### src/rtl/fb_arbiter.sv
// Frame-buffer arbiter: shares one single-port RAM between the display
// scan-out (fixed read slots every 2**SCALE_LOG2 pixels) and a small write
// FIFO fed by the image producer. Reads always win; writes drain in the gaps.
module fb_arbiter #(
  parameter int IMG_W      = 160,
  parameter int IMG_H      = 120,
  parameter int SCALE_LOG2 = 2,
  parameter int FIFO_DEPTH = 4
) (
  input  logic        clk_sys,
  input  logic        reset,
  input  logic        display_en,
  input  logic [9:0]  h_count,
  input  logic [9:0]  v_count,
  input  logic        wr_valid,
  input  logic [7:0]  wr_data,
  input  logic        wr_sof,
  output logic        wr_ready,
  output logic [14:0] mem_addr,
  output logic        mem_we,
  output logic [7:0]  mem_wdata,
  input  logic [7:0]  mem_rdata,
  output logic [7:0]  pix_data,
  output logic        pix_valid,
  output logic        img_done
);

  localparam int AW = 15;
  localparam int EW = AW + 8;
  localparam int PW = (FIFO_DEPTH > 1) ? $clog2(FIFO_DEPTH) : 1;
  localparam int CW = PW + 1;
  localparam logic [AW-1:0] LAST_ADDR = AW'(IMG_W * IMG_H - 1);
  localparam logic [AW-1:0] W_VEC     = AW'(IMG_W);
  localparam logic [CW-1:0] FULL_CNT  = CW'(FIFO_DEPTH);

  // row * IMG_W as a sum of shifted copies, one per set bit of the constant
  function automatic logic [AW-1:0] mul_w(input logic [AW-1:0] r);
    logic [AW-1:0] acc;
    acc = '0;
    for (int i = 0; i < AW; i++)
      if (W_VEC[i]) acc = acc + (r << i);
    return acc;
  endfunction

  // FIFO entry layout: {addr[14:0], data[7:0]}
  logic [EW-1:0]   fifo_q [FIFO_DEPTH];
  logic [PW-1:0]   wr_idx_q, wr_idx_d;
  logic [PW-1:0]   rd_idx_q, rd_idx_d;
  logic [CW-1:0]   count_q, count_d;
  logic [AW-1:0]   wptr_q, wptr_d;
  logic [1:0]      vld_pipe_q;
  logic            rd_vld_q;
  logic [7:0]      pix_q;
  logic            img_done_q;

  logic            read_slot;
  logic            fifo_empty;
  logic            push, pop;
  logic [EW-1:0]   head;
  logic [EW-1:0]   new_entry;
  logic [AW-1:0]   rd_addr;
  logic [AW-1:0]   row, col;

  // wr_ready looks only at the current count, so a pop this cycle does not
  // free a slot until the next one
  assign wr_ready = (count_q != FULL_CNT);

  // Slot decode, read address, and RAM port mux (read > write > idle)
  always_comb begin
    read_slot  = display_en && (h_count[SCALE_LOG2-1:0] == '0);
    fifo_empty = (count_q == '0);
    push       = !reset && wr_valid && wr_ready;
    pop        = !reset && !read_slot && !fifo_empty;
    head       = fifo_q[rd_idx_q];
    row        = AW'(v_count >> SCALE_LOG2);
    col        = AW'(h_count >> SCALE_LOG2);
    rd_addr    = mul_w(row) + col;
    new_entry  = {(wr_sof ? '0 : wptr_q), wr_data};
    mem_we     = 1'b0;
    mem_addr   = '0;
    mem_wdata  = '0;
    if (!reset) begin
      if (read_slot) begin
        mem_addr = rd_addr;
      end else if (!fifo_empty) begin
        mem_we    = 1'b1;
        mem_addr  = head[EW-1:8];
        mem_wdata = head[7:0];
      end
    end
  end

  // FIFO pointer/count and image write-pointer next state
  always_comb begin
    wr_idx_d = wr_idx_q;
    rd_idx_d = rd_idx_q;
    count_d  = count_q;
    wptr_d   = wptr_q;
    if (push) begin
      wr_idx_d = wr_idx_q + 1'b1;
      if (wr_sof)                 wptr_d = AW'(1);
      else if (wptr_q == LAST_ADDR) wptr_d = '0;
      else                        wptr_d = wptr_q + 1'b1;
    end
    if (pop) rd_idx_d = rd_idx_q + 1'b1;
    if (push && !pop)      count_d = count_q + 1'b1;
    else if (pop && !push) count_d = count_q - 1'b1;
  end

  // FIFO storage; contents need no reset since count gates every read
  always_ff @(posedge clk_sys) begin
    if (push) fifo_q[wr_idx_q] <= new_entry;
  end

  // Control state, display pipeline and end-of-image pulse
  always_ff @(posedge clk_sys) begin
    if (reset) begin
      wr_idx_q   <= '0;
      rd_idx_q   <= '0;
      count_q    <= '0;
      wptr_q     <= '0;
      vld_pipe_q <= '0;
      rd_vld_q   <= 1'b0;
      pix_q      <= '0;
      img_done_q <= 1'b0;
    end else begin
      wr_idx_q   <= wr_idx_d;
      rd_idx_q   <= rd_idx_d;
      count_q    <= count_d;
      wptr_q     <= wptr_d;
      vld_pipe_q <= {vld_pipe_q[0], display_en};
      rd_vld_q   <= read_slot;
      // RAM data for a read slot lands one cycle later; capture and hold it
      if (rd_vld_q) pix_q <= mem_rdata;
      img_done_q <= mem_we && (mem_addr == LAST_ADDR);
    end
  end

  assign pix_valid = vld_pipe_q[1];
  assign pix_data  = pix_valid ? pix_q : 8'h00;
  assign img_done  = img_done_q;

endmodule

### config.mk
export PLATFORM = ihp-sg13g2
export DESIGN_NAME = fb_arbiter
export DESIGN_NICKNAME = d
export VERILOG_FILES = /design/src/rtl/fb_arbiter.sv
export SDC_FILE = /design/constraint.sdc
export NUM_CORES = 1
export LEC_CHECK = 0
export ABC_AREA = 0
export BUFFER_PORTS_ARGS = -buffer_cell sg13g2_buf_2
export CORE_UTILIZATION = 49
export CTS_CLUSTER_DIAMETER = 40
export DETAILED_ROUTE_END_ITERATION = 12
export PLACE_DENSITY = 0.7
export REMOVE_ABC_BUFFERS = 1
export SYNTH_ARGS = -nofsm -noshare
export SYNTH_HDL_FRONTEND = slang
export SYNTH_SLANG_ARGS = --single-unit
### constraint.sdc
create_clock -name clk_sys -period 5.8 [get_ports clk_sys]
set_clock_uncertainty 0.15 [all_clocks]
set_input_delay 1.16 -clock clk_sys [delete_from_list [all_inputs] [get_ports clk_sys]]
set_output_delay 1.16 -clock clk_sys [all_outputs]
set_load 0.02 [all_outputs]
# Word-level counts from Yosys, hierarchy flattened
# Memories as Yosys holds them, arrays and structs flattened. A register that Yosys moved wholly into a read port is not among the register bits.
# Index checks and enable logic that the tools add are counted.
word_totals:
  reg_bits: 34
  ramBits: 92
  in_bits: 41
  n_memories: 1
mem_list:
  columns: ["name", "depth", "word_bits", "rd", "rd_clocked_by_memory_dff", "write_ports", "line_no", "rtl"]
  rows:
  - ["fifo_q", 4, 23, 1, 1, 1, "46", "logic [EW-1:0] fifo_q [FIFO_DEPTH];"]
classes:
  add_sub_neg: 7
  n_eq_ne: 3
  muxes: 19
  reduce_logical: 16
op_table:
  columns: ["cell", "count"]
  rows:
  - ["$mux W15", 6]
  - ["$mux W8", 4]
  - ["$eq A15 B15 Y1 const B", 2]
  - ["$add A13 B15 Y15", 1]
  - ["$add A15 B1 Y15 const B", 1]
  - ["$add A15 B8 Y15", 1]
  - ["$logic_and A1 B1 Y1", 8]
  - ["$mux W3", 2]
  - ["$logic_not A1 Y1", 5]
  - ["$mux W1", 5]
  - ["$add A2 B1 Y2 const B", 2]
  - ["$mux W2", 2]
  - ["$add A3 B1 Y3 const B", 1]
  - ["$logic_not A3 Y1", 1]
  - ["$ne A3 B3 Y1 const B", 1]
  - ["$sub A3 B1 Y3 const B", 1]
  - ["$logic_not A2 Y1", 1]
  - ["$reduce_bool A2 Y1", 1]

# Longest topological paths before layout
# Gate-level depths: netlist of the first run.
logic_depth:
  depth_word: 8
  mapped_depth: 11

# Least setup slack after synthesis of the first run
# Ideal clock, no wire load.
synth_timing:
  path_type: "input port to output port"
  start: "in h_count[7]"
  end: "out mem_addr[13]"
  arrival_ns: 2.386
  required_time_ns: 4.490
  slack_ns: 2.104
  cell_stages: 10
  path_buffers: 2
  path_cell_list: "buf_4 > nand3_1 > a221oi_1 > or3_1 > a21o_1 > buf_2 > nor2_1 > a221oi_1 > a21o_1 > nand4_1"
synth_via:
  elab_chain_len: 3
synth_lines:
  columns: ["item", "line_no", "rtl"]
  rows:
  - ["start: declaration", "13", "input logic [9:0] h_count,"]
  - ["$add A15 B8 Y15", "77", "rd_addr = mul_w(row) + col;"]
  - ["$mux W15", "83", "if (read_slot) begin"]
  - ["$mux W15", "82", "if (!reset) begin"]
  - ["end: declaration", "19", "output logic [14:0] mem_addr,"]
# No other way between the ends.

# Worst setup path after layout of the first run
layout_timing:
  start: "in v_count[4]"
  end: "out mem_addr[13]"
layout_via:
  elab_chain_len: 4
layout_lines:
  columns: ["item", "line_no", "rtl"]
  rows:
  - ["start: declaration", "14", "input logic [9:0] v_count,"]
  - ["$add A13 B15 Y15", "41", "if (W_VEC[i]) acc = acc + (r << i);"]
  - ["$add A15 B8 Y15", "77", null]
  - ["$mux W15", "83", null]
  - ["$mux W15", "82", null]
# No other way between the ends.

==> impl_metrics.sql, run 1 <==
INSERT INTO impl_metrics (metric_group, metric, value, unit) VALUES
('floorplanning', 'dieArea', '39100', 'um2'),
('timing', 'slew_viol_final', '0', ''),
('critical_path', 'cp_data_required_time', '4.49', 'ns'),
('critical_path', 'worst_r2r_endpoint', 'img_done', ''),
('yosys', 'post-synth-top-area-cell', 'dfrbpq_1', ''),
('yosys', 'proportion_of_netlist_area_held_by_the_largest_area_contributor', '48.3', '%'),
('critical_path', 'crit_path_max_fanout', '8', ''),
('yosys', 'ys_top_cells_by_area', 'dfrbpq_1 (48%), mux4_1 (6.7%), o21ai_1 (6.5%)', ''),
('global_routing', 'via_count_of_the_first_global_routing_pass', '6036', ''),
('yosys', 'synth_xor_area_share', '2.68', '%'),
('clock_network', 'cts_buffers', '49', ''),
('clock_network', 'postCtsSetupBuffers', '0', ''),
('clock_network', 'cts_max_level', '5', ''),
('cells_and_area', 'num-nets-final', '1031', ''),
('timing', 'headroom_to_the_max_slew_limit', '82.8', '%'),
('pwr', 'cellLeakagePower', '720', 'nW'),
('placed_design', 'placedInstanceArea', '14300', 'um2'),
('critical_path', 'critPathArrivalTime', '2.92', 'ns'),
('critical_path', 'ff2ff_setup_slack', '3.46', 'ns'),
('yosys', 'post_synthesis_share_of_cell_area_spent_on_and_or_nand_and_nor_gates', '18.9', '%'),
('placed_design', 'worst_setup_timing_slack_at_the_placement_stage', '1.59', 'ns'),
('timing', 'max_slew.worst_pin.slew', '0.432', 'ns'),
('floorplanning', 'die_outline_width', '198', 'um'),
('global_routing', 'grtUsagemetal2', '20.5', '%'),
('global_routing', 'grt.metal4_usage', '0.0680', '%'),
('run_status', 'run_status', 'complete, but fails checks', ''),
('global_routing', 'global_route.peak_usage_layer', 'Metal2', ''),
('cells_and_area', 'syn2layout_area_growth', '21.7', '%'),
('route', 'wirelength', '23200', 'um'),
('placed_design', 'place_hpwl', '17500', 'um'),
('critical_path', 'crit_type', 'input port to output port', ''),
('timing', 'fin_setup_tns', '0', 'ns'),
('pwr', 'totalPowerFinal', '0.00286', 'W'),
('yosys', 'postSynthRegisterBits', '128', ''),
('placed_design', 'place.gp.congestion', '0.481', ''),
('placed_design', 'placement.io_buffers', '73', ''),
('yosys', 'post_synth_instance_area', '13000', 'um2'),
('route', 'routed-via-count', '5723', ''),
('route', 'drt_pre_antenna_iters', '4', ''),
('global_routing', 'globalRouteTotalUtil', '8.13', '%'),
('timing', 'fanout_violations', '1', ''),
('pwr', 'max-vdd-ir-drop', '1.89', 'mV'),
('global_routing', 'globalRouteOverflowTotal', '0', ''),
('clock_network', 'numClockSinks', '128', ''),
('clock_network', 'clkLatencyLatePin', '0.37', 'ns'),
('yosys', 'synth.area.mux_share', '11.5', '%'),
('flow_run', 'drv_cap', '0', ''),
('yosys', 'postSynthAreaPerCell', '17.5', 'um2'),
('clock_network', 'clk_pin_slew', '0.02', 'ns'),
('route', 'viasPerCell', '5.79', ''),
('yosys', 'synth_comb_area_leader', 'simple AND/OR/NAND/NOR gates', ''),
('hold_path', 'hold_class', 'flip-flop to flip-flop', ''),
('hold_path', 'min_path_cells', '1', ''),
('cells_and_area', 'final_layout_size_suffix_gt1_share', '13.0', '%'),
('floorplanning', 'tapcell.inserted', '0', ''),
('timing', 'fmax', '236', 'MHz'),
('route', 'drt_first_iter_violations', '352', ''),
('floorplanning', 'coreArea', '25800', 'um2'),
('hold_path', 'hold_start', 'vld_pipe_q[0]', ''),
('cells_and_area', 'layout_common_cells', 'dfrbpq_1 (128), tiehi (128), nand2_1 (110), o21ai_1 (93), buf_2 (73)', ''),
('yosys', 'synthDistinctLibCells', '37', ''),
('clock_network', 'post_cts_resize_count', '0', ''),
('run_status', 'failed_checks', 'max-fanout violations', ''),
('floorplanning', 'initial_utilization', '50.4', '%'),
('critical_path', 'timing.reg2reg.worst_path_depth', '7', ''),
('timing', 'setup_slack', '1.57', 'ns'),
('yosys', 'syn-instance-count', '744', ''),
('yosys', 'sequential_area_share_after_synthesis', '48.3', '%'),
('route', 'drt_wl_cell', '23.5', 'um'),
('critical_path', 'crit_path_end_kind', 'output port', ''),
('critical_path', 'worst_setup_path_start_kind', 'input port', '');
through the flow:
step | hold WS [ns] | std cells | util (%)
after floorplan | 0.0932 | 802 | -
after global placement | 0.0992 | 939 | 55.5
after detailed placement | 0.100 | 939 | 55.5
after CTS | 0.111 | 988 | 61.3
after global routing | 0.114 | 988 | 61.3
final | 0.107 | 988 | 61.3
synth_stat cells (all sizes together):
| cell type | n |
|---|---|
| tiehi | 1 |
| xnor2 | 13 |
| nand3 | 13 |
| xor2 | 11 |
| nor2 | 44 |
| buf | 69 |
| and3 | 4 |
| nor3 | 9 |
| and2 | 26 |
| a21oi | 32 |
| or4 | 5 |
| o21ai | 93 |
| dfrbpq | 128 |
| nand2b | 33 |
| nor4 | 8 |
| or2 | 4 |
| nor2b | 8 |
| and4 | 5 |
| mux4 | 23 |
| a221oi | 5 |
| nand3b | 4 |
| inv | 16 |
| a21o | 11 |
| mux2 | 34 |
| or3 | 1 |
| nand2 | 110 |
| nand4 | 12 |
| a22oi | 22 |
kinds of logic (layout without fill, tap and decap cells):
group / count (synthesis) / count (layout)
other cells: 1 / 128
xor+xnor: 24 / 24
mux: 57 / 57
compound gates: 163 / 163
flops: 128 / 128
buf+inv: 85 / 202
simple gates: 286 / 286
worst max-delay path, stage by stage:
cell	delay (ns)
buf_2	0.08
buf_1	0.15
buf_1	0.20
nor2_1	0.07
a221oi_1	0.21
or3_1	0.18
a21o_1	0.21
nor2_1	0.06
a221oi_1	0.15
a21o_1	0.14
nand4_1	0.16
buf_2	0.14
layout make-up:
| class | instances | area (um2) |
|---|---|---|
| fill | 1339 | 9960 |
| sequential | 128 | 6270 |
| multi-input combinational | 530 | 5880 |
| clock buffer | 49 | 1500 |
| timing repair buffer | 137 | 1130 |
| tie | 128 | 929 |
| inverter | 16 | 87.1 |
routing by layer:
metal | routed length (um) | up-vias
Metal5 | 0 | -
Metal3 | 10000 | 107
Metal2 | 12500 | 2542
Metal1 | - | 3074
Metal4 | 700 | 0
report_power, final:
group / switching (W) / internal [W]
combinational: 0.000154 / 0.000227
clock: 0.000320 / 0.000815
sequential: 0.0000359 / 0.00131
sequential cells by signal, summed over array words and instances (netlist names), named ones only:
name        count
pix_q           8
vld_pipe_q      2
wptr_q         15
count_q         3
rd_idx_q        2
fifo_q         92
rd_vld_q        1
img_done        1
wr_idx_q        2
worst max path at each step:
stage / from / to / slack (ns) / cells past startpoint
finish: v_count[4] / mem_addr[13] / 1.57 / 12
CTS: v_count[4] / mem_addr[13] / 1.58 / 12
floorplan: v_count[6] / mem_addr[13] / 2.22 / 8
global placement: v_count[4] / mem_addr[13] / 1.59 / 12
global route: v_count[4] / mem_addr[13] / 1.41 / 12
detailed placement: v_count[4] / mem_addr[13] / 1.59 / 12
No activity file was read; power rests on OpenSTA's default activity.
==> run 2: changes to the inputs <==
- PLACE_DENSITY: 0.7 -> 0.72
- clock period: 5.8 -> 3.65 ns (I/O delays scaled with it)
==> run 2 against run 1 <==
  * The run still ends with max-fanout violations unresolved
  * Utilization is essentially flat
  * Die area unchanged
  * Clock power grew 59%
  * Sequential cell count stayed put
  * Non-clock buffer count down 1
  * Sequential share of layout area is essentially flat
  * Count of clock-buffer cells in the layout stayed put
  * Worst hold slack worse by 0.0026 ns
  * Global-route usage is essentially flat
  * Combinational power is 60% higher
  * Cell area hardly changed
  * Via count shrank 0.47%
==> impl_metrics.sql, run 2 (same netlist as run 1, synthesis figures left out) <==
INSERT INTO impl_metrics (metric_group, metric, value, unit) VALUES
('placed_design', 'placedInstanceArea', '14300', 'um2'),
('critical_path', 'critPathArrivalTime', '2.29', 'ns'),
('global_routing', 'globalRouteOverflowTotal', '0', ''),
('critical_path', 'ff2ff_setup_slack', '1.36', 'ns'),
('clock_network', 'post_cts_resize_count', '0', ''),
('floorplanning', 'dieArea', '39100', 'um2'),
('critical_path', 'cp_data_required_time', '2.77', 'ns'),
('critical_path', 'worst_setup_path_start_kind', 'input port', ''),
('cells_and_area', 'post-route-cell-area', '15800', 'um2'),
('timing', 'fanout_violations', '1', ''),
('route', 'drt_wl_cell', '23.9', 'um'),
('pwr', 'max-vdd-ir-drop', '4.14', 'mV'),
('cells_and_area', 'layout_common_cells', 'dfrbpq_1 (128), tiehi (128), nand2_1 (110), o21ai_1 (93), buf_2 (74)', ''),
('clock_network', 'number_of_buffers_inserted_by_hold_repair_at_cts', '0', ''),
('global_routing', 'grt_first_pass_wirelength', '37400', 'um'),
('route', 'wirelength', '23600', 'um'),
('route', 'drt_pre_antenna_iters', '4', ''),
('cells_and_area', 'final_layout_size_suffix_gt1_share', '13.1', '%'),
('critical_path', 'source_of_the_worst_register_to_register_timing_path', 'count_q[0]', ''),
('critical_path', 'timing.reg2reg.worst_path_depth', '9', ''),
('critical_path', 'crit_path_start', 'v_count[4]', ''),
('placed_design', 'placement.io_buffers', '73', ''),
('clock_network', 'clk_root_buffer_cell', 'buf_8', ''),
('timing', 'headroom_to_the_max_slew_limit', '82.2', '%'),
('cells_and_area', 'num-nets-final', '1030', ''),
('timing', 'final.min_clock_period', '3.17', 'ns'),
('critical_path', 'crit_type', 'input port to output port', ''),
('floorplanning', 'initial_utilization', '50.4', '%'),
('critical_path', 'crit_path_max_fanout', '8', ''),
('clock_network', 'clk_pin_slew', '0.02', 'ns'),
('route', 'drt_first_iter_violations', '330', ''),
('pwr', 'power.density_cell_area', '289', 'nW/um2'),
('timing', 'setup_viol_count_final', '0', ''),
('timing', 'fmax', '315', 'MHz'),
('placed_design', 'place_hpwl', '17700', 'um'),
('global_routing', 'globalRouteTotalUtil', '8.09', '%'),
('critical_path', 'crit_chain', 'buf_2, buf_1, buf_1, and2_1, nand3_1, and2_1, and2_1, a221oi_1, or4_1, nand4_1, buf_2', ''),
('critical_path', 'cp_slowest_cell', 'a221oi_1', ''),
('run_status', 'failed_checks', 'max-fanout violations', ''),
('floorplanning', 'die_outline_width', '198', 'um'),
('pwr', 'cellLeakagePower', '722', 'nW'),
('timing', 'max_slew.worst_pin.slew', '0.445', 'ns'),
('clock_network', 'clockBufferDepth', '3', ''),
('timing', 'hold_viol', '0', ''),
('timing', 'fin_hold_ws', '0.105', 'ns'),
('timing', 'final.period_utilization', '87.0', '%'),
('floorplanning', 'io-pin-count', '76', ''),
('floorplanning', 'fp.dieH', '198', 'um'),
('run_status', 'run_status', 'complete, but fails checks', ''),
('placed_design', 'place.gp.congestion', '0.457', ''),
('critical_path', 'crit_path_end_kind', 'output port', ''),
('global_routing', 'via_count_of_the_first_global_routing_pass', '5883', ''),
('clock_network', 'cts_buffers', '49', ''),
('critical_path', 'worst_setup_path_endpoint', 'mem_addr[11]', ''),
('cells_and_area', 'syn2layout_area_growth', '21.6', '%'),
('route', 'remaining_drc_errors', '0', ''),
('timing', 'fin_setup_tns', '0', 'ns'),
('clock_network', 'cts_tree', 'done', ''),
('global_routing', 'grt_max_degree', '17', ''),
('cells_and_area', 'antennaDiodeCount', '0', ''),
('hold_path', 'hold_class', 'flip-flop to flip-flop', ''),
('critical_path', 'critical_path.most_common_cell', 'and2_1', ''),
('cells_and_area', 'largest-register', 'fifo_q', ''),
('timing', 'grt_setup_unrepaired', 'false', ''),
('flow_run', 'drv_cap', '0', ''),
('cells_and_area', 'largest_reg_flops', '92', ''),
('floorplanning', 'tapcell.inserted', '0', ''),
('clock_network', 'postCtsSetupBuffers', '0', ''),
('floorplanning', 'num_rows', '42', ''),
('critical_path', 'critical-path-max-stage-delay', '0.21', 'ns'),
('route', 'routed-via-count', '5696', ''),
('route', 'viasPerCell', '5.77', ''),
('route', 'ant_nets', '0', ''),
('critical_path', 'worst_r2r_endpoint', 'img_done', ''),
('floorplanning', 'coreArea', '25800', 'um2'),
('clock_network', 'numClockSinks', '128', ''),
('clock_network', 'cts_max_level', '5', ''),
('clock_network', 'clkLatencyLatePin', '0.36', 'ns'),
('timing', 'slew_viol_final', '0', ''),
('global_routing', 'antenna_found_initial', '0', ''),
('cells_and_area', 'reg.largest.list', 'fifo_q: 92 flops, wptr_q: 15 flops, pix_q: 8 flops', '');
==> run 2: cell types whose count changed in the layout (fill, tap and decap cells not counted) <==
| cell | before | now |
|---|---|---|
| buf_1 | 64 | 62 |
| buf_2 | 73 | 74 |
==> run 2: how the worst min path moves through the flow <==
stage               cells after the start          start            end
floorplan                               1  vld_pipe_q[0]  vld_pipe_q[1]
global placement                        1  vld_pipe_q[0]  vld_pipe_q[1]
detailed placement                      1  vld_pipe_q[0]  vld_pipe_q[1]
CTS                                     1  vld_pipe_q[0]  vld_pipe_q[1]
global route                            1  vld_pipe_q[0]  vld_pipe_q[1]
finish                                  1  vld_pipe_q[0]  vld_pipe_q[1]
==> run 2: per-stage QoR <==
| step | power, W | setup WS, ns | util [%] | instances |
|---|---|---|---|---|
| floorplan | 0.00262 | 0.928 | - | 802 |
| global placement | 0.00275 | 0.510 | 55.5 | 938 |
| detailed placement | 0.00276 | 0.476 | 55.5 | 938 |
| CTS | 0.00458 | 0.466 | 61.3 | 987 |
| global route | 0.00470 | 0.327 | 61.3 | 987 |
| finish | 0.00456 | 0.476 | 61.3 | 987 |
==> run 2: worst max-delay path, delay by kind of cell <==
| family | cells | cell delay, ns |
|---|---|---|
| buf+inv | 4 | 0.54 |
| compound gates | 1 | 0.21 |
| simple gates | 6 | 0.82 |
==> run 2: cell type report <==
cell class,instances,area [um2]
Clock buffer,49,1500
Fill cell,1307,9960
Inverter,16,87.1
Multi-Input combinational cell,530,5880
Sequential cell,128,6270
Tie cell,128,929
Timing Repair Buffer,136,1120
==> run 2: routing by layer <==
layer	GRT usage [%]	routed length, um	share of wire [%]	vias to the layer above
Metal1	-	-	-	3070
Metal2	21.1	13100	55	2529
Metal3	12.2	9870	42	97
Metal4	0.0340	625	2.7	0
Metal5	0	0	0	-
==> run 2: power breakdown <==
part / switching, W / total, W / internal, W
clock network: 0.000509 / 0.00181 / 0.00130
registers: 0.0000635 / 0.00215 / 0.00208
logic: 0.000247 / 0.000608 / 0.000361
total: 0.000819 / 0.00456 / 0.00374
==> run 3: changes to the inputs <==
- CORE_MARGIN: unset -> 25
- PLACE_DENSITY: 0.72 -> 0.7
- clock period: 3.65 -> 3.2 ns (I/O delays scaled with it)
==> run 3 against run 2 <==
  * The flow still finishes with violations (max-fanout violations)
  * Combinational power grew 14%
  * Worst hold slack better by 0.0046 ns
  * Non-clock buffer count up 3
  * Wire length up 1.2%
  * Utilization up 0.11 points
  * Sequential power rose by 14%
  * Sequential share of layout area down 0.073 points
  * Largest cell class unchanged
  * Highest routed layer unchanged
==> impl_metrics.sql, run 3 (same netlist as run 1, synthesis figures left out) <==
INSERT INTO impl_metrics (metric_group, metric, value, unit) VALUES
('timing', 'slew_viol_final', '0', ''),
('placed_design', 'placement.io_buffers', '73', ''),
('clock_network', 'cts_tree', 'done', ''),
('cells_and_area', 'num-nets-final', '1033', ''),
('cells_and_area', 'syn2layout_area_growth', '21.8', '%'),
('route', 'drt_wl_cell', '24.1', 'um'),
('hold_path', 'hold_class', 'flip-flop to flip-flop', ''),
('critical_path', 'cp_slowest_cell', 'nor4_1', ''),
('critical_path', 'worst_setup_path_start_kind', 'input port', ''),
('critical_path', 'crit_path_end_kind', 'output port', ''),
('timing', 'final.period_utilization', '92.5', '%'),
('clock_network', 'cts_buffers', '49', ''),
('timing', 'hold_viol', '0', ''),
('clock_network', 'cts_max_level', '5', ''),
('critical_path', 'worst_setup_path_endpoint', 'mem_addr[13]', ''),
('pwr', 'totalPowerFinal', '0.00521', 'W'),
('global_routing', 'globalRouteTotalUtil', '7.11', '%'),
('global_routing', 'grt_max_degree', '17', ''),
('global_routing', 'antenna_found_initial', '0', ''),
('timing', 'final.min_clock_period', '2.96', 'ns'),
('floorplanning', 'die_outline_width', '213', 'um'),
('critical_path', 'crit_path_max_fanout', '7', ''),
('floorplanning', 'tapcell.inserted', '0', ''),
('cells_and_area', 'largest-register', 'fifo_q', ''),
('global_routing', 'grt_first_pass_wirelength', '37700', 'um'),
('clock_network', 'numClockSinks', '128', ''),
('route', 'drt_pre_antenna_iters', '4', ''),
('timing', 'max_slew.worst_pin.slew', '0.419', 'ns'),
('floorplanning', 'coreArea', '25800', 'um2'),
('clock_network', 'number_of_buffers_inserted_by_hold_repair_at_cts', '0', ''),
('route', 'remaining_drc_errors', '0', ''),
('placed_design', 'place_hpwl', '17900', 'um'),
('critical_path', 'source_of_the_worst_register_to_register_timing_path', 'count_q[0]', ''),
('clock_network', 'post_cts_resize_count', '0', ''),
('run_status', 'run_status', 'complete, but fails checks', ''),
('pwr', 'power.density_cell_area', '329', 'nW/um2'),
('placed_design', 'place.gp.congestion', '0.515', ''),
('route', 'routed-via-count', '5706', ''),
('run_status', 'failed_checks', 'max-fanout violations', ''),
('cells_and_area', 'n_fill_cell', '1329', ''),
('global_routing', 'via_count_of_the_first_global_routing_pass', '5920', ''),
('critical_path', 'critical-path-max-stage-delay', '0.22', 'ns'),
('critical_path', 'crit_type', 'input port to output port', ''),
('critical_path', 'timing.reg2reg.worst_path_depth', '9', ''),
('cells_and_area', 'largest_reg_flops', '92', ''),
('global_routing', 'globalRouteOverflowTotal', '0', ''),
('timing', 'headroom_to_the_max_slew_limit', '83.3', '%'),
('timing', 'fmax', '338', 'MHz'),
('critical_path', 'crit_path_start', 'v_count[4]', ''),
('floorplanning', 'num_rows', '42', ''),
('floorplanning', 'fp.dieH', '213', 'um'),
('critical_path', 'worst_r2r_endpoint', 'img_done', ''),
('clock_network', 'clk_pin_slew', '0.02', 'ns'),
('cells_and_area', 'antennaDiodeCount', '0', ''),
('route', 'wirelength', '23800', 'um'),
('critical_path', 'cp_data_required_time', '2.41', 'ns'),
('critical_path', 'ff2ff_setup_slack', '1.04', 'ns'),
('floorplanning', 'io-pin-count', '76', ''),
('clock_network', 'postCtsSetupBuffers', '0', ''),
('clock_network', 'clk_root_buffer_cell', 'buf_8', ''),
('critical_path', 'critPathArrivalTime', '2.17', 'ns'),
('placed_design', 'dp_cells', '941', ''),
('floorplanning', 'initial_utilization', '50.4', '%'),
('cells_and_area', 'number_of_standard_cells_in_the_layout_taps_in_and_fillers_out', '990', ''),
('pwr', 'max-vdd-ir-drop', '6.59', 'mV'),
('cells_and_area', 'layout_common_cells', 'dfrbpq_1 (128), tiehi (128), nand2_1 (110), o21ai_1 (93), buf_2 (78)', ''),
('critical_path', 'crit_chain', 'buf_2, buf_1, nand2_1, o21ai_1, a21o_1, a21oi_1, nor4_1, or2_1, a21o_1, nand4_1, buf_2', ''),
('route', 'drt_first_iter_violations', '306', ''),
('clock_network', 'clockBufferDepth', '3', ''),
('flow_run', 'drv_cap', '0', ''),
('timing', 'fanout_violations', '1', ''),
('cells_and_area', 'final_core_util', '61.4', '%'),
('timing', 'setup_viol_count_final', '0', ''),
('clock_network', 'clkLatencyLatePin', '0.37', 'ns'),
('timing', 'grt_setup_unrepaired', 'false', ''),
('cells_and_area', 'final_layout_size_suffix_gt1_share', '13.4', '%'),
('timing', 'fin_setup_tns', '0', 'ns'),
('cells_and_area', 'reg.largest.list', 'fifo_q: 92 flops, wptr_q: 15 flops, pix_q: 8 flops', ''),
('floorplanning', 'dieArea', '45300', 'um2'),
('pwr', 'cellLeakagePower', '718', 'nW'),
('route', 'ant_nets', '0', ''),
('route', 'viasPerCell', '5.76', '');
[run 3: layout make-up]
class	count	area [um2]	share of cell area, %
Tie cell	128	929	5.87
Timing Repair Buffer	139	1150	7.27
Sequential cell	128	6270	39.6
Clock buffer	49	1500	9.51
Inverter	16	87.1	0.550
Multi-Input combinational cell	530	5880	37.2
[run 3: power by group]
part / total [W] / internal (W) / switching, W
sequential: 0.00245 / 0.00238 / 0.0000701
clock: 0.00207 / 0.00148 / 0.000594
combinational: 0.000693 / 0.000413 / 0.000281
[run 3: per-layer routing]
metal / wire, um / GRT usage, %
Metal2: 13000 / 17.9
Metal3: 10400 / 11.2
Metal4: 431 / 0
Metal5: 0 / 0
[run 3: how the worst min path moves through the flow]
| stage | start | end | slack, ns | depth (start not counted) |
|---|---|---|---|---|
| 2_1_floorplan | vld_pipe_q[0] | vld_pipe_q[1] | 0.09 | 1 |
| 6_report | vld_pipe_q[0] | vld_pipe_q[1] | 0.11 | 1 |
| 3_5_place_dp | vld_pipe_q[0] | vld_pipe_q[1] | 0.10 | 1 |
| 4_1_cts | vld_pipe_q[0] | vld_pipe_q[1] | 0.11 | 1 |
| 5_1_grt | vld_pipe_q[0] | vld_pipe_q[1] | 0.13 | 1 |
| 3_3_place_gp | vld_pipe_q[0] | vld_pipe_q[1] | 0.10 | 1 |
[run 3: worst max-delay path: cells and delay by family]
| kind | cells | cell delay (ns) |
|---|---|---|
| AOI/OAI and AO/OA | 4 | 0.50 |
| buffers and inverters | 3 | 0.42 |
| and+or+nand+nor | 4 | 0.62 |
[run 3: metrics by stage]
stage | area, um2 | hold slack (ns) | setup slack, ns
6_report | 15800 | 0.109 | 0.239
5_1_grt | 15800 | 0.133 | 0.121
4_1_cts | 15800 | 0.113 | 0.265
3_5_place_dp | 14300 | 0.100 | 0.277
3_3_place_gp | 14300 | 0.104 | 0.265
2_1_floorplan | 13200 | 0.0932 | 0.658
